<file path="config.mk">
export PLATFORM = ihp-sg13g2
export DESIGN_NAME = cpu_ins_feeder
export DESIGN_NICKNAME = d
export VERILOG_FILES = /design/src/rtl/cpu_feeder_pkg.sv /design/src/rtl/cpu_ins_feeder_phase.sv /design/src/rtl/cpu_ins_feeder.sv
export SDC_FILE = /design/constraint.sdc
export NUM_CORES = 1
export LEC_CHECK = 0
export ABC_AREA = 0
export BUFFER_PORTS_ARGS = -buffer_cell sg13g2_buf_4
export CORE_UTILIZATION = 25
export CTS_CLUSTER_DIAMETER = 120
export CTS_CLUSTER_SIZE = 5
export DETAILED_ROUTE_END_ITERATION = 8
export PLACE_DENSITY = 0.42
export SLEW_MARGIN = 20
export SYNTH_ARGS = -nofsm -noshare
export SYNTH_HDL_FRONTEND = slang
export SYNTH_HIERARCHICAL = 1
export SYNTH_SLANG_ARGS = --single-unit
</file>
<file path="constraint.sdc">
create_clock -name clk -period 1.35 [get_ports clk]
set_input_delay 0.135 -clock clk [delete_from_list [all_inputs] [get_ports clk]]
set_output_delay 0.135 -clock clk [all_outputs]
set_load 0.02 [all_outputs]
</file>
<file path="src/rtl/cpu_feeder_pkg.sv">
// Shared types and constants for the CPU instruction feeder: state encoding,
// opcode field width and the default halt opcode.
package cpu_feeder_pkg;

    typedef enum logic [1:0] {
        ST_IDLE = 2'd0,
        ST_RUN  = 2'd1,
        ST_HALT = 2'd2
    } feeder_state_e;

    localparam int              OPC_W            = 4;
    localparam logic [OPC_W-1:0] HALT_OPC_DEFAULT = 4'hC;

endpackage

</file>
<file path="src/rtl/cpu_ins_feeder_phase.sv">
// CPU phase strobe generator: en2 pulses for one cycle after the divider
// counter reaches PHASE_DIV-1; counting only advances while en is high.
module phase_strobe_gen #(
    parameter int PHASE_DIV = 2
) (
    input  logic clk,
    input  logic rst,
    input  logic clr,
    input  logic en,
    output logic en2
);

    localparam int               CNT_W   = $clog2(PHASE_DIV);
    localparam logic [CNT_W-1:0] CNT_MAX = CNT_W'(PHASE_DIV - 1);

    logic [CNT_W-1:0] cnt_q;
    logic             en2_q;

    always_ff @(posedge clk) begin
        if (rst || clr) begin
            cnt_q <= '0;
            en2_q <= 1'b0;
        end else if (en) begin
            en2_q <= (cnt_q == CNT_MAX);
            cnt_q <= (cnt_q == CNT_MAX) ? '0 : cnt_q + 1'b1;
        end else begin
            // paused: count frozen, no strobe
            en2_q <= 1'b0;
        end
    end

    assign en2 = en2_q;

endmodule

</file>
<file path="src/rtl/cpu_ins_feeder.sv">
// Loadable program store feeding a 16-bit CPU on fetch requests, with halt
// opcode detection, loop mode and a phase strobe. Optional fetch counter
// port enabled by macro CPU_FEEDER_FETCH_CNT_EN.
module cpu_ins_feeder
    import cpu_feeder_pkg::*;
#(
    parameter int               DATA_W    = 16,
    parameter int               DEPTH     = 16,
    parameter int               ADDR_W    = $clog2(DEPTH),
    parameter int               PHASE_DIV = 2,
    parameter logic [OPC_W-1:0] HALT_OPC  = HALT_OPC_DEFAULT
) (
    input  logic              clk,
    input  logic              rst,
    input  logic              en_in,
    input  logic              load_en,
    input  logic [ADDR_W-1:0] load_addr,
    input  logic [DATA_W-1:0] load_data,
    input  logic              start,
    input  logic              loop_mode,
    input  logic              en_fetch,
    output logic [DATA_W-1:0] ins,
    output logic              ins_valid,
    output logic              en2,
    output logic [ADDR_W-1:0] pc_out,
    output logic              halted,
    output logic              load_err
`ifdef CPU_FEEDER_FETCH_CNT_EN
    ,
    output logic [15:0]       fetch_cnt
`endif
);

    feeder_state_e     state_q, state_d;
    logic [ADDR_W-1:0] pc_q, pc_d;
    logic [ADDR_W:0]   len_q, len_d;
    logic [DATA_W-1:0] ins_q, ins_d;
    logic              ins_valid_q, ins_valid_d;
    logic              halted_q, halted_d;
    logic              load_err_q, load_err_d;

    logic [DATA_W-1:0] mem [DEPTH];
    logic [DATA_W-1:0] rd_word_q;
    logic [ADDR_W-1:0] rd_addr;
    logic [ADDR_W:0]   load_end;

    logic load_ok, fetch_ok, start_ok, is_halt_word;

    assign load_ok      = load_en && (state_q != ST_RUN);
    assign fetch_ok     = (state_q == ST_RUN) && en_in && en_fetch;
    assign start_ok     = start && (state_q != ST_RUN);
    assign is_halt_word = (rd_word_q[DATA_W-1 -: OPC_W] == HALT_OPC);
    assign load_end     = {1'b0, load_addr} + (ADDR_W+1)'(1);

    always_comb begin
        state_d     = state_q;
        pc_d        = pc_q;
        len_d       = len_q;
        ins_d       = ins_q;
        ins_valid_d = ins_valid_q;
        load_err_d  = load_en && (state_q == ST_RUN);

        // the load lands before a simultaneous start sees the length
        if (load_ok && (load_end > len_q)) begin
            len_d = load_end;
        end

        if (start_ok) begin
            pc_d        = '0;
            ins_valid_d = 1'b0;
            state_d     = (len_d == '0) ? ST_HALT : ST_RUN;
        end else if (fetch_ok) begin
            ins_d       = rd_word_q;
            ins_valid_d = 1'b1;
            if (is_halt_word) begin
                state_d = ST_HALT;
            end else if ({1'b0, pc_q} == len_q - 1'b1) begin
                if (loop_mode) begin
                    pc_d = '0;
                end else begin
                    state_d = ST_HALT;
                end
            end else begin
                pc_d = pc_q + 1'b1;
            end
        end

        halted_d = (state_d == ST_HALT);
    end

    always_ff @(posedge clk) begin
        if (rst) begin
            state_q     <= ST_IDLE;
            pc_q        <= '0;
            len_q       <= '0;
            ins_q       <= '0;
            ins_valid_q <= 1'b0;
            halted_q    <= 1'b0;
            load_err_q  <= 1'b0;
        end else begin
            state_q     <= state_d;
            pc_q        <= pc_d;
            len_q       <= len_d;
            ins_q       <= ins_d;
            ins_valid_q <= ins_valid_d;
            halted_q    <= halted_d;
            load_err_q  <= load_err_d;
        end
    end

    // Registered read addressed by the next pc, so rd_word_q always mirrors
    // mem[pc_q]; a same-edge write to that address is forwarded.
    assign rd_addr = rst ? '0 : pc_d;

    always_ff @(posedge clk) begin
        if (load_ok) begin
            mem[load_addr] <= load_data;
        end
        rd_word_q <= (load_ok && (load_addr == rd_addr)) ? load_data : mem[rd_addr];
    end

    phase_strobe_gen #(
        .PHASE_DIV (PHASE_DIV)
    ) u_phase (
        .clk (clk),
        .rst (rst),
        .clr (start_ok),
        .en  ((state_q == ST_RUN) && en_in),
        .en2 (en2)
    );

`ifdef CPU_FEEDER_FETCH_CNT_EN
    logic [15:0] fetch_cnt_q;

    always_ff @(posedge clk) begin
        if (rst || start) begin
            fetch_cnt_q <= '0;
        end else if (fetch_ok && (fetch_cnt_q != 16'hFFFF)) begin
            fetch_cnt_q <= fetch_cnt_q + 16'd1;
        end
    end

    assign fetch_cnt = fetch_cnt_q;
`endif

    assign ins       = ins_q;
    assign ins_valid = ins_valid_q;
    assign pc_out    = pc_q;
    assign halted    = halted_q;
    assign load_err  = load_err_q;

endmodule

</file>
==> flow_summary.ini <==
[logic_synthesis]
avgSynthCellArea_sq_um = 23.8
synthDistinctLibCells = 32
yosys_register_bits = 288
yosysTopAreaCell = dfrbpq_1
ys_warn_count = 4
yosysSeqAreaShare_pct = 57.1
synth_area_sq_um = 24700
postSynthCellCount = 1039
yosys-top-cells-area = dfrbpq_1 57%, mux2_1 21%, mux4_1 6.9%
yosys.area.top_type_share_pct = 57.1

[detailed_routing]
metal3_wirelength_mm = 26.5
wl_per_cell_um = 35.7
drtAntennaViolNets = 0
drt_iter0_markers = 309
wl_mm = 56.8
wl_metal4_um = 261
via_count = 8932
viasPerCell = 5.62
metal2_length_mm = 30.1
drc = 0
detail_route.first_pass.iterations = 5

[setup_path]
worst-path-max-fanout = 8
critPathMaxStageDelay_ns = 0.21
critPathArrivalTime_ns = 1.84
path_buf_inv = 4
crit_chain = buf_8, nand3b_1, buf_2, o21ai_1, a221oi_1, a22oi_1, nor2_2, a221oi_1, buf_2, buf_1, nor4_2, a21o_1
worstSetupPathType = flip-flop to flip-flop
endpoint_kind = flip-flop
slowest_stage = dfrbpq_2
start_kind = flip-flop
critPathTopFamily = compound AO/OA/AOI/OAI gates
crit_required_ns = 1.55

[sta]
worst_pin_slew_ns = 0.324
clock_skew_ns = 0.00835
grt_setup_unrepaired = true
fin_crit_sh_pct = 122
finalSetupViolCount = 9
drv_fanout = 1
setup_ws_ns = -0.291
finalMaxSlewViolations = 0
slew_headroom_pct = 87.1
period_minus_slack_ns = 1.64
hold_violations = 0
max_freq_mhz = 609

[pwr]
p_sw_uw = 5170
pwr-share-seq_pct = 50.3
clkPwrFrac_pct = 40.3
share_comb_of_total_power_pct = 9.4
power.internal_uw = 25000
p_per_area_nw_per_um2 = 899
p_leak_uw = 4.26
ir_drop_mv = 11.8
sw_frac_of_total_pct = 17.1

[floorplanning]
die_x_um = 349
initial_core_util_pct = 25.4
n_tap_cell = 0
fp.dieH_um = 349
die_area_sq_um = 122000
io_pins = 51
core_area_sq_um = 97300
rows = 82

[grt]
overflow = 0
grt_max_degree = 17
track_usage_pct = 6.16
antenna_found_initial = 0
grt_pass1_wl_mm = 82.4
grt_pass1_vias = 10000

[min_path]
min_path_type = primary input to flip-flop

[layout]
n_antenna_cell = 0
final_layout_size_suffix_gt1_share_pct = 18.2
nNetsFinal = 1609
syn2layout_area_growth_pct = 35.8
instances_no_fill = 1590

[place]
hpwl_mm = 42.0
portBuffers = 50
gp_congestion = 0.458
dp_slack_ns = -0.322
dp.cells = 1474

[clocking]
cts_tree = done
h-tree-depth = 4
clk_latency_ns = 0.32
cts_buffers = 75
root_buffer = buf_16
clock-sinks = 288
cts_buffer_depth = 3
clkTransAtPathRegs_ns = 0.02

[run_status]
violations = fanout limit, setup timing
status = finished, violations left

[job]
cap_viol_max_count = 0
layer usage:
| layer | track usage (%) | share of wire, % |
|---|---|---|
| Metal5 | 0 | 0 |
| Metal4 | 0 | 0.46 |
| Metal2 | 14.3 | 53 |
| Metal3 | 10.7 | 47 |
cell type report:
cell class,instances,area (sq um)
fillers,6061,63700
flip-flops and latches,288,14100
multi-input cells,629,9760
repair buffers,289,3830
clock buffers,84,3700
tie cells,288,2090
inverters,11,61.7
clock inverters,1,7.26
cells in the mapped netlist:
cell type    n
nand2_1     46
nor2_2       1
or2_1        3
a21oi_1     36
and3_1       2
inv_1       11
o21ai_1     37
buf_2       22
xnor2_1      5
buf_4        6
tiehi        2
nand2b_1    21
nor3_2       1
and2_1       4
nand4_1      3
mux2_1     288
buf_8        1
a221oi_1     8
nand3b_1     6
mux4_1      45
buf_1       79
nor2b_1     20
a21o_1       5
dfrbpq_1   288
buf_16       1
nand3_1      9
nor2_1      56
and4_1       1
nor4_1       2
nor3_1      18
a22oi_1     11
and3_2       1
cells in the final DEF (no fill, tap or decap), types with 5 or more instances in the layout:
| cell type | instances |
|---|---|
| nor3_2 | 5 |
| mux2_1 | 288 |
| buf_2 | 37 |
| buf_8 | 49 |
| nor2_1 | 51 |
| a21oi_1 | 31 |
| dfrbpq_1 | 284 |
| nor2b_1 | 17 |
| buf_4 | 74 |
| xnor2_1 | 5 |
| o21ai_1 | 37 |
| nand2_1 | 34 |
| nand3_1 | 9 |
| nor3_1 | 14 |
| nand2_2 | 12 |
| a22oi_1 | 11 |
| buf_1 | 115 |
| buf_16 | 87 |
| inv_1 | 10 |
| nor2_2 | 6 |
| nand3b_1 | 6 |
| dlygate4sd3_1 | 11 |
| a221oi_1 | 8 |
| tiehi | 288 |
| a21oi_2 | 5 |
| nand2b_1 | 19 |
| mux4_1 | 45 |
sequential cells by signal (all words and copies together), names as in the netlist, 2 cells and up:
signal	cells
mem	256
pc_out	4
state_q	2
len_q	5
ins	16
per-stage QoR:
stage	area (sq um)	total power (uW)	utilization (%)	hold WS, ns	TNS, ns
floorplan	26900	17100	-	0.191	-0.704
global placement	28900	18000	29.7	0.277	-5.70
detailed placement	28900	18000	29.7	0.280	-5.52
CTS	32900	30300	33.8	0.00121	-1.94
global route	33600	31200	34.5	0.00566	-2.86
finish	33600	30200	34.5	0.0372	-1.66
path summary, 6_finish.rpt:
| check | from | endpoint | slack, ns | depth (start not counted) |
|---|---|---|---|---|
| max reg2reg | pc_out[2] | pc_out[3] | -0.29 | 12 |
| max | pc_out[2] | pc_out[3] | -0.29 | 12 |
| min reg2reg | u_phase/cnt_q | u_phase/en2 | 0.28 | 2 |
| min | start | pc_out[0] | 0.04 | 2 |
power by group through the flow:
stage | clock network (uW) | logic [uW] | registers, uW
after floorplan | 0 | 2120 | 15000
after global placement | 0 | 2710 | 15300
after detailed placement | 0 | 2720 | 15300
after CTS | 12300 | 2790 | 15200
after global routing | 12700 | 3150 | 15400
final | 12100 | 2850 | 15200
logic make-up after synthesis:
logic type	count (synthesis)	share of synthesized area [%]
AOI/OAI and AO/OA	97	3.89
muxes	333	28.1
and+or+nand+nor	194	6.60
xor gates and xnor gates	5	0.294
buffers and inverters	120	4.00
DFF	288	57.1
other	2	0.0587
timing repair:
item,in CTS,in global routing
hold endpoints to repair,29,0
hold buffers,11,0
setup endpoints to repair,121,192
gates resized for setup,28,73
setup buffers,7,21
pin swaps,9,36
No activity file was read; power rests on OpenSTA's default activity.
